The PDK used here is IHP SG13G2 with a modified .lib file: the timing, capacitance and power values were changed, while the .lef, .gds and wire RC files are unchanged. All results below are for the modified .lib, and differ from what the original PDK gives.

### config.mk
export PLATFORM = ihp-sg13g2
export DESIGN_NAME = gate_tt_sequencer
export DESIGN_NICKNAME = d
export VERILOG_FILES = /design/src/rtl/gate_tt_sequencer.sv
export SDC_FILE = /design/constraint.sdc
export NUM_CORES = 1
export LEC_CHECK = 0
export ABC_AREA = 1
export BUFFER_PORTS_ARGS = -buffer_cell sg13g2_buf_2
export CAP_MARGIN = 15
export CORE_MARGIN = 18
export CORE_UTILIZATION = 40
export DETAILED_ROUTE_END_ITERATION = 6
export GPL_TIMING_DRIVEN = 1
export HOLD_SLACK_MARGIN = 0.08
export LIB_FILES = /design/modified/sg13g2_stdcell_typ_1p20V_25C.lib
export PLACE_DENSITY_LB_ADDON = 0.25
export SKIP_LAST_GASP = 1
export SLEW_MARGIN = 40
export SYNTH_ARGS = -nofsm -noshare
export SYNTH_HDL_FRONTEND = slang
export SYNTH_SLANG_ARGS = --single-unit
### constraint.sdc
create_clock -name clk -period 0.8 [get_ports clk]
set_input_delay 0.16 -clock clk [delete_from_list [all_inputs] [get_ports clk]]
set_output_delay 0.16 -clock clk [all_outputs]
set_load 0.005 [all_outputs]
### src/rtl/gate_tt_sequencer.sv
// Truth-table self-test sequencer for a 2-input single-bit gate.
// It drives the four {a,b} vectors in turn and holds each one for HOLD_CYCLES.
// It then samples the gate output and compares it with a truth table latched at start.
// The results are the mismatch count, the first failing vector and a pass flag.
//
// state  | meaning
// IDLE   | waiting for start, gate inputs parked at 0
// APPLY  | driving vector idx, hold counter running
// CHECK  | one cycle: sample gate_y against truth_q[idx]
// FINISH | one cycle: done pulse, pass valid, inputs back to 0
module gate_tt_sequencer #(
   parameter int HOLD_CYCLES = 4,
   parameter int CNT_W       = 8
) (
   input  logic       clk,
   input  logic       rst,
   input  logic       start,
   input  logic [3:0] truth,
   output logic       gate_a,
   output logic       gate_b,
   input  logic       gate_y,
   output logic       busy,
   output logic       done,
   output logic       pass,
   output logic [2:0] err_cnt,
   output logic       fail_valid,
   output logic [1:0] first_fail
);

   typedef enum logic [1:0] {S_IDLE, S_APPLY, S_CHECK, S_FINISH} state_t;

   localparam logic [CNT_W-1:0] HOLD_LAST = CNT_W'(HOLD_CYCLES - 1);

   state_t           state, state_nxt;
   logic [1:0]       idx, idx_nxt;
   logic [CNT_W-1:0] cnt, cnt_nxt;
   logic [3:0]       truth_q, truth_q_nxt;
   logic             gate_a_nxt, gate_b_nxt, busy_nxt, done_nxt, pass_nxt;
   logic [2:0]       err_cnt_nxt;
   logic             fail_valid_nxt;
   logic [1:0]       first_fail_nxt;
   logic             mism;
   logic [2:0]       err_sum;

   // State and output registers; every output comes straight from a flop
   always_ff @(posedge clk) begin
      if (rst) begin
         state      <= S_IDLE;
         idx        <= '0;
         cnt        <= '0;
         truth_q    <= '0;
         gate_a     <= 1'b0;
         gate_b     <= 1'b0;
         busy       <= 1'b0;
         done       <= 1'b0;
         pass       <= 1'b0;
         err_cnt    <= '0;
         fail_valid <= 1'b0;
         first_fail <= '0;
      end else begin
         state      <= state_nxt;
         idx        <= idx_nxt;
         cnt        <= cnt_nxt;
         truth_q    <= truth_q_nxt;
         gate_a     <= gate_a_nxt;
         gate_b     <= gate_b_nxt;
         busy       <= busy_nxt;
         done       <= done_nxt;
         pass       <= pass_nxt;
         err_cnt    <= err_cnt_nxt;
         fail_valid <= fail_valid_nxt;
         first_fail <= first_fail_nxt;
      end
   end

   // Next-state and next-output decode; X/Z on gate_y counts as a mismatch
   always_comb begin
      state_nxt      = state;
      idx_nxt        = idx;
      cnt_nxt        = cnt;
      truth_q_nxt    = truth_q;
      gate_a_nxt     = gate_a;
      gate_b_nxt     = gate_b;
      busy_nxt       = busy;
      done_nxt       = 1'b0;
      pass_nxt       = pass;
      err_cnt_nxt    = err_cnt;
      fail_valid_nxt = fail_valid;
      first_fail_nxt = first_fail;
      mism           = (gate_y !== truth_q[idx]);
      err_sum        = err_cnt + {2'b00, mism};

      case (state)
         S_IDLE: begin
            gate_a_nxt = 1'b0;
            gate_b_nxt = 1'b0;
            busy_nxt   = 1'b0;
            if (start) begin
               truth_q_nxt    = truth;
               idx_nxt        = '0;
               cnt_nxt        = '0;
               err_cnt_nxt    = '0;
               fail_valid_nxt = 1'b0;
               first_fail_nxt = '0;
               pass_nxt       = 1'b0;
               busy_nxt       = 1'b1;
               state_nxt      = S_APPLY;
            end
         end
         S_APPLY: begin
            if (cnt == HOLD_LAST) begin
               cnt_nxt   = '0;
               state_nxt = S_CHECK;
            end else begin
               cnt_nxt = cnt + 1'b1;
            end
         end
         S_CHECK: begin
            err_cnt_nxt = err_sum;
            if (mism && !fail_valid) begin
               fail_valid_nxt = 1'b1;
               first_fail_nxt = idx;
            end
            if (idx == 2'd3) begin
               gate_a_nxt = 1'b0;
               gate_b_nxt = 1'b0;
               busy_nxt   = 1'b0;
               done_nxt   = 1'b1;
               pass_nxt   = (err_sum == 3'd0);
               state_nxt  = S_FINISH;
            end else begin
               idx_nxt                  = idx + 2'd1;
               {gate_a_nxt, gate_b_nxt} = idx + 2'd1;
               state_nxt                = S_APPLY;
            end
         end
         S_FINISH: begin
            state_nxt = S_IDLE;
         end
         default: begin
            state_nxt = S_IDLE;
         end
      endcase
   end

endmodule

### ihp-sg13g2_excerpts/config.mk
# Some lines of ihp-sg13g2/config.mk
# The design's config.mk overrides what is set with ?=.
export DONT_USE_CELLS += \
sg13g2_lgcp_1 \
sg13g2_sighold \
sg13g2_slgcp_1 \
sg13g2_dfrbp_2
export IO_PLACER_V ?= Metal2
export IO_PLACER_H ?= Metal3
export MIN_ROUTING_LAYER    ?= Metal2
export MAX_ROUTING_LAYER    ?= Metal5
### ihp-sg13g2_excerpts/tech.lef
# Some lines of ihp-sg13g2/lef/sg13g2_tech.lef
LAYER Metal1
  TYPE ROUTING ;
  DIRECTION HORIZONTAL ;
  PITCH 0.42 ;
  WIDTH 0.16 ;
END Metal1
LAYER Metal2
  TYPE ROUTING ;
  DIRECTION VERTICAL ;
  PITCH 0.48 ;
  WIDTH 0.20 ;
END Metal2
LAYER Metal3
  TYPE ROUTING ;
  DIRECTION HORIZONTAL ;
  PITCH 0.42 ;
  WIDTH 0.20 ;
END Metal3
LAYER Metal4
  TYPE ROUTING ;
  DIRECTION VERTICAL ;
  PITCH 0.48 ;
  WIDTH 0.20 ;
END Metal4
LAYER Metal5
  TYPE ROUTING ;
  DIRECTION HORIZONTAL ;
  PITCH 0.42 ;
  WIDTH 0.20 ;
END Metal5
# Some lines of ihp-sg13g2/lef/sg13g2_stdcell.lef
SITE CoreSite
  CLASS CORE ;
  SIZE 0.48 BY 3.78 ;
END CoreSite
### ihp-sg13g2_excerpts/setRC.tcl
# Some lines of ihp-sg13g2/setRC.tcl
# Resistance in kohm and capacitance in pF, per um of wire. Final timing uses extracted values instead.
set_layer_rc -layer Metal2 -resistance 2.53519E-03 -capacitance 1.69121E-04
set_layer_rc -layer Metal3 -resistance 1.54329E-03 -capacitance 1.82832E-04
set_layer_rc -layer Metal4 -resistance 6.31424E-04 -capacitance 1.66454E-04
set_layer_rc -layer Metal5 -resistance 6.84051E-04 -capacitance 8.57431E-05
set_wire_rc -signal -resistance 2.07259E-03 -capacitance 1.73072E-04
set_wire_rc -clock -resistance 2.48603E-03 -capacitance 1.44812E-04
### ihp-sg13g2_excerpts/modified/cells.lib
/* modified .lib: these are not the original PDK's values */
/* An excerpt, not the whole library; the values are the modified ones that the flow read. Cells:
   for some kinds of gate, the type with the most instances after synthesis (run 1). It also covers
   part of the worst setup path after layout (run 1). Delay tables are given for some arcs of that
   path, cut to the rows and columns near its slews and loads. Where several tables fit an arc's
   edges, the slowest sets its delay; tables that set no delay on this path are left out. Further
   tables are examples, with their first few index points only. Everything else is left out. */
/* /design/modified/sg13g2_stdcell_typ_1p20V_25C.lib (modified) */
library (sg13g2_stdcell_typ_1p20V_25C) {
  delay_model : table_lookup;
  capacitive_load_unit (1,pf);
  leakage_power_unit : "1pW";
  time_unit : "1ns";
  voltage_unit : "1V";
  nom_voltage : 1.2;
  power_lut_template (POWER_7x7ds1) {
    variable_1 : input_transition_time;
    variable_2 : total_output_net_capacitance;
  }
  lu_table_template (TIMING_DELAY_7x7ds1) {
    variable_1 : input_net_transition;
    variable_2 : total_output_net_capacitance;
  }
  power_lut_template (passive_POWER_7x1ds1) {
    variable_1 : input_transition_time;
  }
  cell (sg13g2_a21oi_1) {
    area : 9.072;
    cell_leakage_power : 93.8711;
    pin (Y) {
      direction : "output";
      function : "!((A1*A2)+B1)";
      max_capacitance : 0.3;
      timing () {
        related_pin : "B1";
        timing_sense : negative_unate;
        timing_type : combinational;
        when : "(A1 * !A2)";
        cell_rise (TIMING_DELAY_7x7ds1) {
          index_1 ("0.0186, 0.0966, 0.174");
          index_2 ("0.001, 0.0234");
          values ( \
            "0.0261086, 0.10495", \
            "0.0421698, 0.12574", \
            "0.0519571, 0.145567" \
          );
        }
      }
    }
    pin (A1) {
      direction : "input";
      capacitance : 0.00373726;
      rise_capacitance : 0.00370254;
      fall_capacitance : 0.00377198;
    }
    pin (A2) {
      direction : "input";
      capacitance : 0.00378137;
      rise_capacitance : 0.00383882;
      fall_capacitance : 0.00372392;
    }
    pin (B1) {
      direction : "input";
      capacitance : 0.00356908;
      rise_capacitance : 0.00365651;
      fall_capacitance : 0.00348166;
    }
  }
  cell (sg13g2_buf_1) {
    area : 7.2576;
    cell_leakage_power : 90.4599;
    pin (X) {
      direction : "output";
      function : "A";
      max_capacitance : 0.3;
      timing () {
        related_pin : "A";
        timing_sense : positive_unate;
        timing_type : combinational;
        cell_fall (TIMING_DELAY_7x7ds1) {
          index_1 ("0.0186, 0.0966, 0.174");
          index_2 ("0.001, 0.0234, 0.039");
          values ( \
            "0.0474285, 0.0971019, 0.128497", \
            "0.0769332, 0.127922, 0.159377", \
            "0.0948789, 0.147118, 0.17867" \
          );
        }
      }
    }
    pin (A) {
      direction : "input";
      capacitance : 0.00199178;
      rise_capacitance : 0.0020176;
      fall_capacitance : 0.00196596;
    }
  }
  cell (sg13g2_dfrbpq_1) {
    area : 48.9888;
    cell_leakage_power : 617.724;
    pin (Q) {
      direction : "output";
      function : "IQ";
      max_capacitance : 0.3;
      timing () {
        related_pin : "CLK";
        timing_sense : non_unate;
        timing_type : rising_edge;
        cell_rise (TIMING_DELAY_7x7ds1) {
          index_1 ("0.0186, 0.0966");
          index_2 ("0.0234, 0.039");
          values ( \
            "0.175029, 0.209249", \
            "0.205165, 0.239476" \
          );
        }
      }
    }
    pin (CLK) {
      direction : "input";
      capacitance : 0.0034621;
      rise_capacitance : 0.00371169;
      fall_capacitance : 0.00317091;
      internal_power () {
        rise_power (passive_POWER_7x1ds1) {
          index_1 ("0.0186, 0.0966");
          values ( \
            "0.0110468, 0.0106605" \
          );
        }
      }
    }
    pin (D) {
      direction : "input";
      capacitance : 0.00177452;
      rise_capacitance : 0.00176191;
      fall_capacitance : 0.00178715;
    }
    pin (RESET_B) {
      direction : "input";
      capacitance : 0.00635832;
      rise_capacitance : 0.00637074;
      fall_capacitance : 0.00634798;
    }
    ff (IQ,IQN) {
      clear : "RESET_B'";
      clocked_on : "CLK";
      next_state : "D";
    }
  }
  cell (sg13g2_inv_1) {
    area : 5.4432;
    cell_leakage_power : 88.2045;
    pin (Y) {
      direction : "output";
      function : "!(A)";
      max_capacitance : 0.3;
      timing () {
        related_pin : "A";
        timing_sense : negative_unate;
        timing_type : combinational;
        cell_rise (TIMING_DELAY_7x7ds1) {
          index_1 ("0.0186, 0.0966, 0.174");
          index_2 ("0.001, 0.0234");
          values ( \
            "0.010488, 0.0432974", \
            "0.020315, 0.0649633", \
            "0.0252242, 0.0821253" \
          );
        }
      }
      internal_power () {
        related_pin : "A";
        rise_power (POWER_7x7ds1) {
          index_1 ("0.0186, 0.0966");
          index_2 ("0.001, 0.0234");
          values ( \
            "0.00198906, 0.00255781", \
            "0.00198848, 0.00224121" \
          );
        }
      }
    }
    pin (A) {
      direction : "input";
      capacitance : 0.00344094;
      rise_capacitance : 0.00350304;
      fall_capacitance : 0.00337885;
    }
  }
  cell (sg13g2_nand2_1) {
    area : 7.2576;
    pin (Y) {
      direction : "output";
      function : "!(A*B)";
      max_capacitance : 0.3;
      timing () {
        related_pin : "A";
        timing_sense : negative_unate;
        timing_type : combinational;
        cell_fall (TIMING_DELAY_7x7ds1) {
          index_1 ("0.0186, 0.0966, 0.174, 0.3294");
          index_2 ("0.001, 0.0234");
          values ( \
            "0.022612, 0.0931065", \
            "0.0396984, 0.124199", \
            "0.0493295, 0.150898", \
            "0.0625005, 0.192866" \
          );
        }
      }
    }
    pin (A) {
      direction : "input";
      capacitance : 0.00369399;
      rise_capacitance : 0.00374738;
      fall_capacitance : 0.0036406;
    }
    pin (B) {
      direction : "input";
      capacitance : 0.00381199;
      rise_capacitance : 0.00396292;
      fall_capacitance : 0.00366106;
    }
  }
  cell (sg13g2_nand2_2) {
    area : 10.8864;
    cell_leakage_power : 130.082;
    pin (Y) {
      direction : "output";
      function : "!(A*B)";
      max_capacitance : 0.6;
    }
    pin (A) {
      direction : "input";
      capacitance : 0.00715727;
      rise_capacitance : 0.0072758;
      fall_capacitance : 0.00703876;
    }
    pin (B) {
      direction : "input";
      capacitance : 0.00731281;
      rise_capacitance : 0.00761896;
      fall_capacitance : 0.00700666;
    }
  }
  cell (sg13g2_nor2_1) {
    area : 7.2576;
    cell_leakage_power : 76.2896;
    pin (Y) {
      direction : "output";
      function : "!(A+B)";
      max_capacitance : 0.3;
      internal_power () {
        related_pin : "B";
        rise_power (POWER_7x7ds1) {
          index_1 ("0.0186, 0.0966, 0.174");
          index_2 ("0.001, 0.0234");
          values ( \
            "0.00257644, 0.00305833", \
            "0.00248022, 0.00276618", \
            "0.00265795, 0.00274067" \
          );
        }
      }
    }
    pin (A) {
      direction : "input";
      capacitance : 0.00301027;
      rise_capacitance : 0.00298206;
      fall_capacitance : 0.00303849;
    }
    pin (B) {
      direction : "input";
      capacitance : 0.00288987;
      rise_capacitance : 0.00296284;
      fall_capacitance : 0.00281689;
    }
  }
  cell (sg13g2_nor2_2) {
    area : 10.8864;
    pin (Y) {
      direction : "output";
      function : "!(A+B)";
      max_capacitance : 0.3;
      timing () {
        related_pin : "B";
        timing_sense : negative_unate;
        timing_type : combinational;
        cell_rise (TIMING_DELAY_7x7ds1) {
          index_1 ("0.0186, 0.0966");
          index_2 ("0.001, 0.0234, 0.039");
          values ( \
            "0.0217426, 0.069522, 0.101482", \
            "0.0361094, 0.0932694, 0.125947" \
          );
        }
      }
    }
    pin (A) {
      direction : "input";
      capacitance : 0.00574529;
      rise_capacitance : 0.00570002;
      fall_capacitance : 0.00579055;
    }
    pin (B) {
      direction : "input";
      capacitance : 0.00554828;
      rise_capacitance : 0.00569361;
      fall_capacitance : 0.00540293;
    }
  }
  cell (sg13g2_o21ai_1) {
    area : 9.072;
    cell_leakage_power : 125.374;
    pin (Y) {
      direction : "output";
      function : "!((A1+A2)*B1)";
      max_capacitance : 0.3;
      timing () {
        related_pin : "A1";
        timing_sense : negative_unate;
        timing_type : combinational;
        cell_rise (TIMING_DELAY_7x7ds1) {
          index_1 ("0.0186, 0.0966");
          index_2 ("0.001, 0.0234, 0.039");
          values ( \
            "0.0648363, 0.216918, 0.321054", \
            "0.0924879, 0.248351, 0.352762" \
          );
        }
      }
    }
    pin (A1) {
      direction : "input";
      capacitance : 0.00407958;
      rise_capacitance : 0.00419166;
      fall_capacitance : 0.00396749;
    }
    pin (A2) {
      direction : "input";
      capacitance : 0.00404213;
      rise_capacitance : 0.00426832;
      fall_capacitance : 0.00381593;
    }
    pin (B1) {
      direction : "input";
      capacitance : 0.00388365;
      rise_capacitance : 0.00399254;
      fall_capacitance : 0.00377476;
    }
  }
  cell (sg13g2_tiehi) {
    area : 7.2576;
    cell_leakage_power : 62.7114;
    pin (L_HI) {
      direction : "output";
      function : "1";
    }
  }
}
(results with the modified .lib)
* The excerpt's cells in the synthesized netlist (run 1)
Cells by type:
- inv_1 | count 35, area 190.5 µm²
- nor2_1 | count 29, area 210.5 µm²
- dfrbpq_1 | count 27, area 1322.7 µm²
- a21oi_1 | count 19, area 172.4 µm²
- nor2_2 | count 15, area 163.3 µm²
- nand2_2 | count 8, area 87.1 µm²
- nand2_1 | count 4, area 29.0 µm²
- o21ai_1 | count 3, area 27.2 µm²
- buf_1 | count 2, area 14.5 µm²
- tiehi | count 1, area 7.3 µm²
- other types (13) | count 40, area 493.4 µm²
- total | count 183, area 2717.8 µm²

* Cell delays on the worst setup path of the routed design (run 1)
Loads are pin plus wire capacitance. Wire resistance can move a delay away from a plain table lookup.
Launch: kind flip-flop to flip-flop, clock arrival at the launching flip-flop 0.1743 ns
Arc by arc:
- dfrbpq_1 | timing arc CLK->Q, transitions rise->rise, wire delay to the input 0.0000 ns, input transition 0.0482 ns, fanout 5, output load 0.0248 pF, cell delay 0.1895 ns
- inv_1 | timing arc A->Y, transitions rise->fall, wire delay to the input 0.0001 ns, input transition 0.0842 ns, fanout 4, output load 0.0202 pF, cell delay 0.0510 ns
- buf_1 | timing arc A->X, transitions fall->fall, wire delay to the input 0.0001 ns, input transition 0.0422 ns, fanout 2, output load 0.0115 pF, cell delay 0.0797 ns
- nor3_2 | timing arc C->Y, transitions fall->rise, wire delay to the input 0.0001 ns, input transition 0.0400 ns, fanout 4, output load 0.0247 pF, cell delay 0.1124 ns
- nand2_1 | timing arc A->Y, transitions rise->fall, wire delay to the input 0.0001 ns, input transition 0.1286 ns, fanout 2, output load 0.0103 pF, cell delay 0.0815 ns
- a21oi_1 | timing arc B1->Y, transitions fall->rise, wire delay to the input 0.0001 ns, input transition 0.0639 ns, fanout 1, output load 0.0058 pF, cell delay 0.0529 ns
- inv_1 | timing arc A->Y, transitions rise->fall, wire delay to the input 0.0001 ns, input transition 0.0464 ns, fanout 1, output load 0.0058 pF, cell delay 0.0205 ns
- nor2_2 | timing arc B->Y, transitions fall->rise, wire delay to the input 0.0000 ns, input transition 0.0146 ns, fanout 1, output load 0.0046 pF, cell delay 0.0286 ns
- a21oi_1 | timing arc A1->Y, transitions rise->fall, wire delay to the input 0.0000 ns, input transition 0.0256 ns, fanout 1, output load 0.0043 pF, cell delay 0.0332 ns
- inv_1 | timing arc A->Y, transitions fall->rise, wire delay to the input 0.0000 ns, input transition 0.0269 ns, fanout 1, output load 0.0026 pF, cell delay 0.0140 ns
At the end point: arrival 0.8383 ns, required time 0.8897 ns, setup slack 0.0514 ns

(results with the modified .lib)
==> impl_metrics.tcl, run 1 <==
set metrics [dict create \
    yosysSeqAreaShare_pct 48.7 \
    n_tap_cell 0 \
    critPathLaunchType "flop" \
    slew_headroom_pct 94.9 \
    cts_tree "done" \
    grt-ovfl-total 0 \
    reg2reg_depth 9 \
    syn_to_final_growth_pct 17.3 \
    path_max_fanout 5 \
    p_leak_nw 230 \
    period_minus_slack_ns 0.749 \
    crit_top_cell "inv_1" \
    gp_routability_congestion 0.453 \
    synthCells 183 \
    cp_top_family "simple AND/OR/NAND/NOR gates" \
    ant_nets 0 \
    synth_compound_gate_area_share_pct 11.4 \
    grt_max_degree 9 \
    outcome "finished, final reports clean" \
    die_w_um 118 \
    clockBufferDepth 2 \
    yosys.area.top_type "dfrbpq_1" \
    final_area_um2 3190 \
    diodes 0 \
    max_freq_mhz 1340 \
    port_buffers 18 \
    synth-xor-area-share_pct 0 \
    synth_simple_gate_area_share_pct 29.8 \
    synthMuxAreaShare_pct 0 \
    p_sw_uw 532 \
    power_mw 2.77 \
    grt_pass1_vias 1284 \
    ios 19 \
    swShare_pct 19.2 \
    drv_fanout 0 \
    via_per_inst 5.02 \
    synth_warnings 1 \
    pwr_density_cell_nw_per_um2 868 \
    path_cells "inv_1 -> buf_1 -> nor3_2 -> nand2_1 -> a21oi_1 -> inv_1 -> nor2_2 -> a21oi_1 -> inv_1" \
    htree_levels 2 \
    setup-tns-final_ns 0 \
    crit_buf_inv 4 \
    clk_latency_ns 0.17 \
    path_clk_slew_ns 0.05 \
    setup_viol 0 \
    wl_per_cell_um 18.2 \
    cts-root-buf "buf_4" \
    slew_viol_final 0 \
    start_util_pct 41.7 \
    dp.cells 236 \
    syn_area_um2 2720 \
    crit_type "reg -> reg" \
    worst-endpoint-required_ns 0.89 \
    comb_power_share_pct 10.2 \
    seq_power_share_pct 69.6 \
    coreArea_um2 6520 \
    worstMarginPinSlew_ns 0.129 \
    rows 21 \
    drt_wl_total_mm 4.42 \
    syn_avg_cell_area_um2 14.9 \
    crit_arrival_ns 0.84 \
    hold_viol_final 0 \
    cpPeakStageDelay_ns 0.19 \
    postPlaceCellArea_um2 3100 \
    internal-power_mw 2.24 \
    critical_path_depth 9 \
    drive_gt1_share_pct 24.8 \
    fin_crit_sh_pct 93.6 \
    cap_violations 0 \
    grt_pass1_wl_mm 7.29 \
    final_nets 251 \
    cp-end-kind "flop" \
    final_cells 242 \
    cts_inserted_buffers 5 \
    drt_first_pass_iters 4 \
    utilization_pct 48.9 \
    ir_drop_mv 8.41 \
    synth_comb_area_leader "simple AND/OR/NAND/NOR gates" \
    crit_slowest_cell "dfrbpq_1" \
    synthTopCellsByArea "dfrbpq_1, nor2_1, inv_1, a21oi_1, nor2_2" \
    gr-usage-all-layers_pct 4.70 \
    die_area_um2 14000 \
    ys_types 23 \
    ys_ff_latch 27 \
    fin_skew_ns 0.00166 \
    yosys.area.top_type_share_pct 48.7 \
    die_h_um 118 \
    route.detailed.drc 0 \
    min_path_type "in -> reg" \
    dp_hpwl_mm 3.57 \
    holdPathStages 3 \
    clockPowerShare_pct 20.2 \
    cts_sinks 27 \
    vias 1215 \
    drt-initial-drc-count 35 \
    antenna_found_initial 0 \
    rsz0062_at_grt "true" \
]
cell type report:
class                           instances  area (um^2)
Clock inverter                          1         5.44
Clock buffer                            5         72.6
Sequential cell                        27         1330
Fill cell                             414         3330
Timing Repair Buffer                   30          254
Multi-Input combinational cell        116         1120
Tie cell                               27          196
Inverter                               36          209
metal layers:
layer / GRT usage, % / wire length (um) / up-vias
Metal5: 0 / 0 / -
Metal4: 0 / 34 / 0
Metal3: 7.43 / 1960 / 6
Metal2: 11.9 / 2420 / 510
Metal1: - / - / 699
final timing paths:
check / start / to / slack, ns
max: idx[1] / pass / 0.05
min: truth[0] / truth_q[0] / 0.12
max reg2reg: idx[1] / pass / 0.05
min reg2reg: first_fail[1] / first_fail[1] / 0.23
stage by stage:
stage	hold WS, ns	worst slack [ns]
after floorplan	0.212	0.111
after global placement	0.218	0.0398
after detailed placement	0.219	0.0227
after CTS	0.112	0.0306
after global routing	0.106	-0.0123
final	0.120	0.0514
power groups by stage:
stage,registers [mW],logic [mW],clock network (mW)
global placement,1.95,0.278,0
detailed placement,1.95,0.279,0
floorplan,1.94,0.215,0
finish,1.93,0.282,0.558
CTS,1.92,0.280,0.584
global route,1.93,0.317,0.628
placed cells by master (no fill, tap or decap), types with 3 or more instances in the layout:
master | Yosys | layout
a21o_1 | 3 | 3
a21oi_1 | 19 | 19
a22oi_1 | 4 | 4
buf_1 | 2 | 10
buf_2 | 0 | 20
buf_4 | 0 | 5
dfrbpq_1 | 27 | 24
dfrbpq_2 | 0 | 3
inv_1 | 35 | 36
nand2_1 | 4 | 4
nand2_2 | 8 | 8
nor2_1 | 29 | 28
nor2_2 | 15 | 16
nor2b_1 | 5 | 5
nor3_1 | 12 | 12
nor3_2 | 5 | 5
nor4_1 | 4 | 4
o21ai_1 | 3 | 3
tiehi | 1 | 27
cell usage after synthesis:
| cell | count |
|---|---|
| a21o_1 | 3 |
| a21oi_1 | 19 |
| a21oi_2 | 1 |
| a221oi_1 | 1 |
| a22oi_1 | 4 |
| buf_1 | 2 |
| buf_16 | 1 |
| dfrbpq_1 | 27 |
| inv_1 | 35 |
| inv_8 | 1 |
| nand2_1 | 4 |
| nand2_2 | 8 |
| nand2b_1 | 1 |
| nand3_1 | 1 |
| nor2_1 | 29 |
| nor2_2 | 15 |
| nor2b_1 | 5 |
| nor3_1 | 12 |
| nor3_2 | 5 |
| nor4_1 | 4 |
| nor4_2 | 1 |
| o21ai_1 | 3 |
| tiehi | 1 |
registers in the layout, summed over array words and instances, names as in the netlist:
name and count:
cnt 8, truth_q 4, err_cnt 3, first_fail 2, idx 2, state 2
busy 1, done 1, fail_valid 1, gate_a 1, gate_b 1, pass 1
worst min-delay path: stages:
cell	delay, ns
buf_2	0.05
nor2_1	0.04
nor3_1	0.02
logic make-up (layout without fill, tap and decap cells):
| family | Yosys count | in the layout |
|---|---|---|
| other cells | 1 | 27 |
| compound gates | 31 | 31 |
| buf+inv | 39 | 72 |
| flops | 27 | 27 |
| simple gates | 85 | 85 |
timing repair:
item                                    4_1_cts  5_1_grt
resized for setup                             1        3
pin swaps                                     0        1
endpoints found under the setup margin        1        6
setup buffers                                 0        0
hold buffers                                  0        0
gates cloned                                  0        0
No activity file was read; power rests on OpenSTA's default activity.
==> run 2, diff against run 1 <==
RECOVER_POWER = 100   (was default)
(results with the modified .lib)
==> run 2 against run 1 <==
Net effect:
- final cell count unchanged
- design area decreased by 0.97%
- register-to-register slack about the same
- power is 0.30% lower
- sequential power barely moved
- sequential share of layout area rose by 0.41 points
- largest cell class unchanged
- combinational power decreased by 2%
- via count fell by 0.33%
==> impl_metrics.tcl, run 2 (synthesized netlist as in run 1, its figures left out) <==
set metrics [dict create \
    ios 19 \
    drive_gt1_share_pct 19.0 \
    port_buffers 18 \
    rsz0062_at_grt "true" \
    drv_fanout 0 \
    largest_reg_flops 8 \
    cpPeakStageDelay_ns 0.19 \
    dp.cells 236 \
    slew_viol_final 0 \
    critPathLaunchType "flop" \
    cts-root-buf "buf_4" \
    ant_nets 0 \
    path_clk_slew_ns 0.05 \
    antenna_found_initial 0 \
    worst-endpoint-required_ns 0.89 \
    fin_skew_ns 0.00177 \
    ir_drop_mv 6.60 \
    worstMarginPinSlew_ns 0.165 \
    syn_to_final_growth_pct 16.2 \
    cts_tree "done" \
    setup_viol 0 \
    final_cells 242 \
    via_per_inst 5.00 \
    p_leak_nw 230 \
    pwr_density_cell_nw_per_um2 874 \
    utilization_pct 48.5 \
    crit_arrival_ns 0.84 \
    wl_per_cell_um 18.2 \
    gr-usage-all-layers_pct 4.70 \
    wl_metal2_mm 2.42 \
    die_w_um 118 \
    dr_wl_metal3_mm 1.96 \
    n_tap_cell 0 \
    diodes 0 \
    cts_sinks 27 \
    largestRegisters "cnt x8, truth_q x4, err_cnt x3" \
    route.detailed.drc 0 \
    path_cells "inv_1 -> buf_1 -> nor3_2 -> nand2_1 -> a21oi_1 -> inv_1 -> nor2_2 -> a21oi_1 -> inv_1" \
    vias 1211 \
    setup-tns-final_ns 0 \
    crit_top_cell "inv_1" \
    drt-initial-drc-count 35 \
    cts_inserted_buffers 5 \
    clk_latency_ns 0.17 \
    dp_hpwl_mm 3.57 \
    largest-register "cnt" \
    final_nets 251 \
    crit_type "reg -> reg" \
    outcome "finished, final reports clean" \
    max_freq_mhz 1340 \
    gp_routability_congestion 0.453 \
    final_common_cell "inv_1" \
    grt_pass1_vias 1284 \
    drt_first_pass_iters 4 \
    grt-ovfl-total 0 \
    cap_violations 0 \
    period_minus_slack_ns 0.746 \
    crit_buf_inv 4 \
    drt_wl_total_mm 4.41 \
    crit_slowest_cell "dfrbpq_1" \
    hold_viol_final 0 \
    start_util_pct 41.7 \
    fin_crit_sh_pct 93.3 \
    metal4WireLength_um 31 \
    clockBufferDepth 2 \
    path_max_fanout 5 \
    htree_levels 2 \
    coreArea_um2 6520 \
    die_h_um 118 \
    die_area_um2 14000 \
    min_path_type "in -> reg" \
    final_cell_mix "inv_1, nor2_1, tiehi" \
    fillCellCount 416 \
    power_mw 2.76 \
    cp_top_family "simple AND/OR/NAND/NOR gates" \
    cp-end-kind "flop" \
    grt_pass1_wl_mm 7.29 \
    grt_max_degree 9 \
    rows 21 \
    slew_headroom_pct 93.4 \
]
-- run 2: cell count changes in the layout (fill, tap and decap cells not counted) --
cell	previous run	this run
buf_1	10	21
buf_2	20	9
nor2_1	28	31
nor2_2	16	13
-- run 2: path summary, 6_finish.rpt --
kind                                     from            end  slack [ns]  depth (start not counted)
worst max-delay path                   idx[1]           pass        0.05                          9
worst min-delay path                 truth[0]     truth_q[0]        0.12                          3
worst max register to register         idx[1]           pass        0.05                          9
worst min register to register  first_fail[1]  first_fail[1]        0.23                          1
-- run 2: per-stage QoR --
stage          hold WS, ns  area, um^2  setup slack [ns]
6_report             0.120        3160            0.0537
5_1_grt              0.106        3160           -0.0123
3_5_place_dp         0.219        3100            0.0227
4_1_cts              0.112        3180            0.0306
3_3_place_gp         0.218        3100            0.0398
2_1_floorplan        0.212        2910             0.111
-- run 2: layout make-up --
class / count / area (um^2) / area share (%)
multi-input cells: 116 / 1110 / 35.2
inverters: 36 / 209 / 6.61
tie cells: 27 / 196 / 6.21
clock buffers: 5 / 72.6 / 2.30
flip-flops and latches: 27 / 1330 / 42.1
clock inverters: 1 / 5.44 / 0.172
repair buffers: 30 / 234 / 7.41
-- run 2: repair_timing --
action                                  CTS  global route
setup buffers                             0             0
pin swaps                                 0             1
endpoints found under the setup margin    1             6
cloned                                    0             0
resized for setup                         1             3
hold buffers                              0             0
-- run 2: worst reg2reg max path: stages, from the launching register on --
cell      delay (ns)
dfrbpq_1        0.19
inv_1           0.05
buf_1           0.08
nor3_2          0.11
nand2_1         0.08
a21oi_1         0.05
inv_1           0.02
nor2_2          0.03
a21oi_1         0.03
inv_1           0.01
-- run 2: routing by layer --
layer | GRT usage [%] | share of wire [%] | up-vias
Metal1 | - | - | 701
Metal2 | 11.9 | 55 | 506
Metal3 | 7.43 | 44 | 4
Metal4 | 0 | 0.70 | 0
Metal5 | 0 | 0 | -
-- run 2: power breakdown --
group | internal (mW) | switching, mW
registers | 1.89 | 0.0364
clock network | 0.242 | 0.316
logic | 0.0980 | 0.177
total | 2.23 | 0.529
==> run 3, diff against run 2 <==
MAX_ROUTING_LAYER = Metal4   (was default)
(results with the modified .lib)
==> run 3 against run 2 <==
Net effect:
- final cell count unchanged
- non-clock buffer count unchanged
- critical endpoint unchanged
- core utilization is the same
- critical path type unchanged
- combinational power about the same
- first-iteration DRC count rose by 49%
- register-to-register slack hardly changed
- die area stayed put
- highest routed layer unchanged
==> impl_metrics.tcl, run 3 (synthesized netlist as in run 1, its figures left out) <==
set metrics [dict create \
    worstMarginPinSlew_ns 0.166 \
    largest-register "cnt" \
    worst-endpoint-required_ns 0.89 \
    period_minus_slack_ns 0.743 \
    ios 19 \
    drive_gt1_share_pct 19.0 \
    outcome "finished, final reports clean" \
    die_area_um2 14000 \
    port_buffers 18 \
    p_leak_nw 230 \
    drt-initial-drc-count 52 \
    regToRegStartpoint "idx[1]" \
    wl_per_cell_um 18.1 \
    max_freq_mhz 1350 \
    comb_power_share_pct 10.0 \
    p_sw_uw 522 \
    crit_path_start "idx[1]" \
    final_nets 251 \
    start_util_pct 41.7 \
    cts_setup_buffers 0 \
    power_mw 2.75 \
    slew_viol_final 0 \
    drt_wl_total_mm 4.39 \
    ir_drop_mv 6.56 \
    rrSetupSlack_ns 0.06 \
    reg2reg_depth 9 \
    min_path_type "in -> reg" \
    hold_viol_final 0 \
    seq_power_share_pct 70.0 \
    path_clk_slew_ns 0.05 \
    top_layer "Metal4" \
    via_per_inst 5.00 \
    cp-end-kind "flop" \
    route.detailed.drc 0 \
    cts_inserted_buffers 5 \
    grt-ovfl-total 0 \
    die_h_um 118 \
    path_max_fanout 5 \
    vias 1209 \
    setup_viol 0 \
    dp_hpwl_mm 3.57 \
    n_tap_cell 0 \
    coreArea_um2 6520 \
    rsz0062_at_grt "true" \
    final_common_cell "inv_1" \
    dr_wl_metal3_mm 1.98 \
    drt_first_pass_iters 4 \
    largestRegisters "cnt x8, truth_q x4, err_cnt x3" \
    crit_arrival_ns 0.83 \
    clockPowerShare_pct 20.0 \
    drv_fanout 0 \
    cap_violations 0 \
    htree_levels 2 \
    antenna_found_initial 0 \
    slew_headroom_pct 93.4 \
    grt_pass1_vias 1295 \
    die_w_um 118 \
    cts_tree "done" \
    grt_pass1_wl_mm 7.29 \
    gp_routability_congestion 0.556 \
    cts_sinks 27 \
    internal-power_mw 2.23 \
    final_cell_mix "inv_1, nor2_1, tiehi" \
    cts-root-buf "buf_4" \
    critPathLaunchType "flop" \
    metal4WireLength_um 31 \
    clockBufferDepth 2 \
    r2r-end "pass" \
    rows 21 \
    endpoint "pass" \
    wl_metal2_mm 2.38 \
    fin_crit_sh_pct 92.9 \
    diodes 0 \
    syn_to_final_growth_pct 16.2 \
    setup-tns-final_ns 0 \
    pwr_density_cell_nw_per_um2 872 \
    ant_nets 0 \
    grt_max_degree 9 \
    clk_latency_ns 0.17 \
    crit_type "reg -> reg" \
    hold_buffers 0 \
    swShare_pct 19.0 \
    largest_reg_flops 8 \
    gr-usage-all-layers_pct 6.55 \
    fillCellCount 416 \
    fin_skew_ns 0.00256 \
    holdPathStages 3 \
]
-- run 3: cell counts in the layout (fill, tap and decap cells not counted) --
No cell type changed its count.
-- run 3: layout make-up --
class,count,area (um^2),area share [%]
clock inverter,1,5.44,0.172
clock buffer,5,72.6,2.30
inverter,36,209,6.61
tie,27,196,6.21
timing repair buffer,30,234,7.41
multi-input combinational,116,1110,35.2
sequential,27,1330,42.1
-- run 3: power by group through the flow --
stage,logic [mW],clock network [mW],registers (mW)
global placement,0.278,0,1.95
detailed placement,0.279,0,1.95
CTS,0.280,0.584,1.92
finish,0.275,0.551,1.93
global route,0.310,0.628,1.93
floorplan,0.215,0,1.94
-- run 3: critical path: stages, from the launching register on --
cell and delay (ns):
dfrbpq_1 0.19, inv_1 0.05, buf_1 0.08, nor3_2 0.11
nand2_1 0.08, a21oi_1 0.05, inv_1 0.02, nor2_2 0.03
a21oi_1 0.03, inv_1 0.01
-- run 3: metrics by stage --
stage	worst slack (ns)	hold WS, ns	instances	utilization (%)	cell area (um^2)
floorplan	0.111	0.212	209	-	2910
global placement	0.0398	0.218	236	47.6	3100
detailed placement	0.0227	0.219	236	47.6	3100
CTS	0.0306	0.112	242	48.8	3180
global route	-0.0136	0.106	242	48.5	3160
finish	0.0565	0.121	242	48.5	3160
-- run 3: repair_timing --
action	in CTS	in global routing
pin swaps	0	1
endpoints found under the hold margin	0	0
resized for setup	1	3
setup endpoints to repair	1	6
-- run 3: layer usage --
metal	global-route usage, %	vias to the layer above
Metal5	-	-
Metal4	0	0
Metal3	7.38	6
Metal2	12.0	501
Metal1	-	702
-- run 3: how the worst min path moves through the flow --
stage | startpoint | endpoint | slack [ns]
6_report | truth[0] | truth_q[0] | 0.12
5_1_grt | truth[2] | truth_q[2] | 0.11
4_1_cts | truth[0] | truth_q[0] | 0.11
3_5_place_dp | first_fail[1] | first_fail[1] | 0.22
3_3_place_gp | first_fail[1] | first_fail[1] | 0.22
2_1_floorplan | cnt[4] | cnt[4] | 0.21
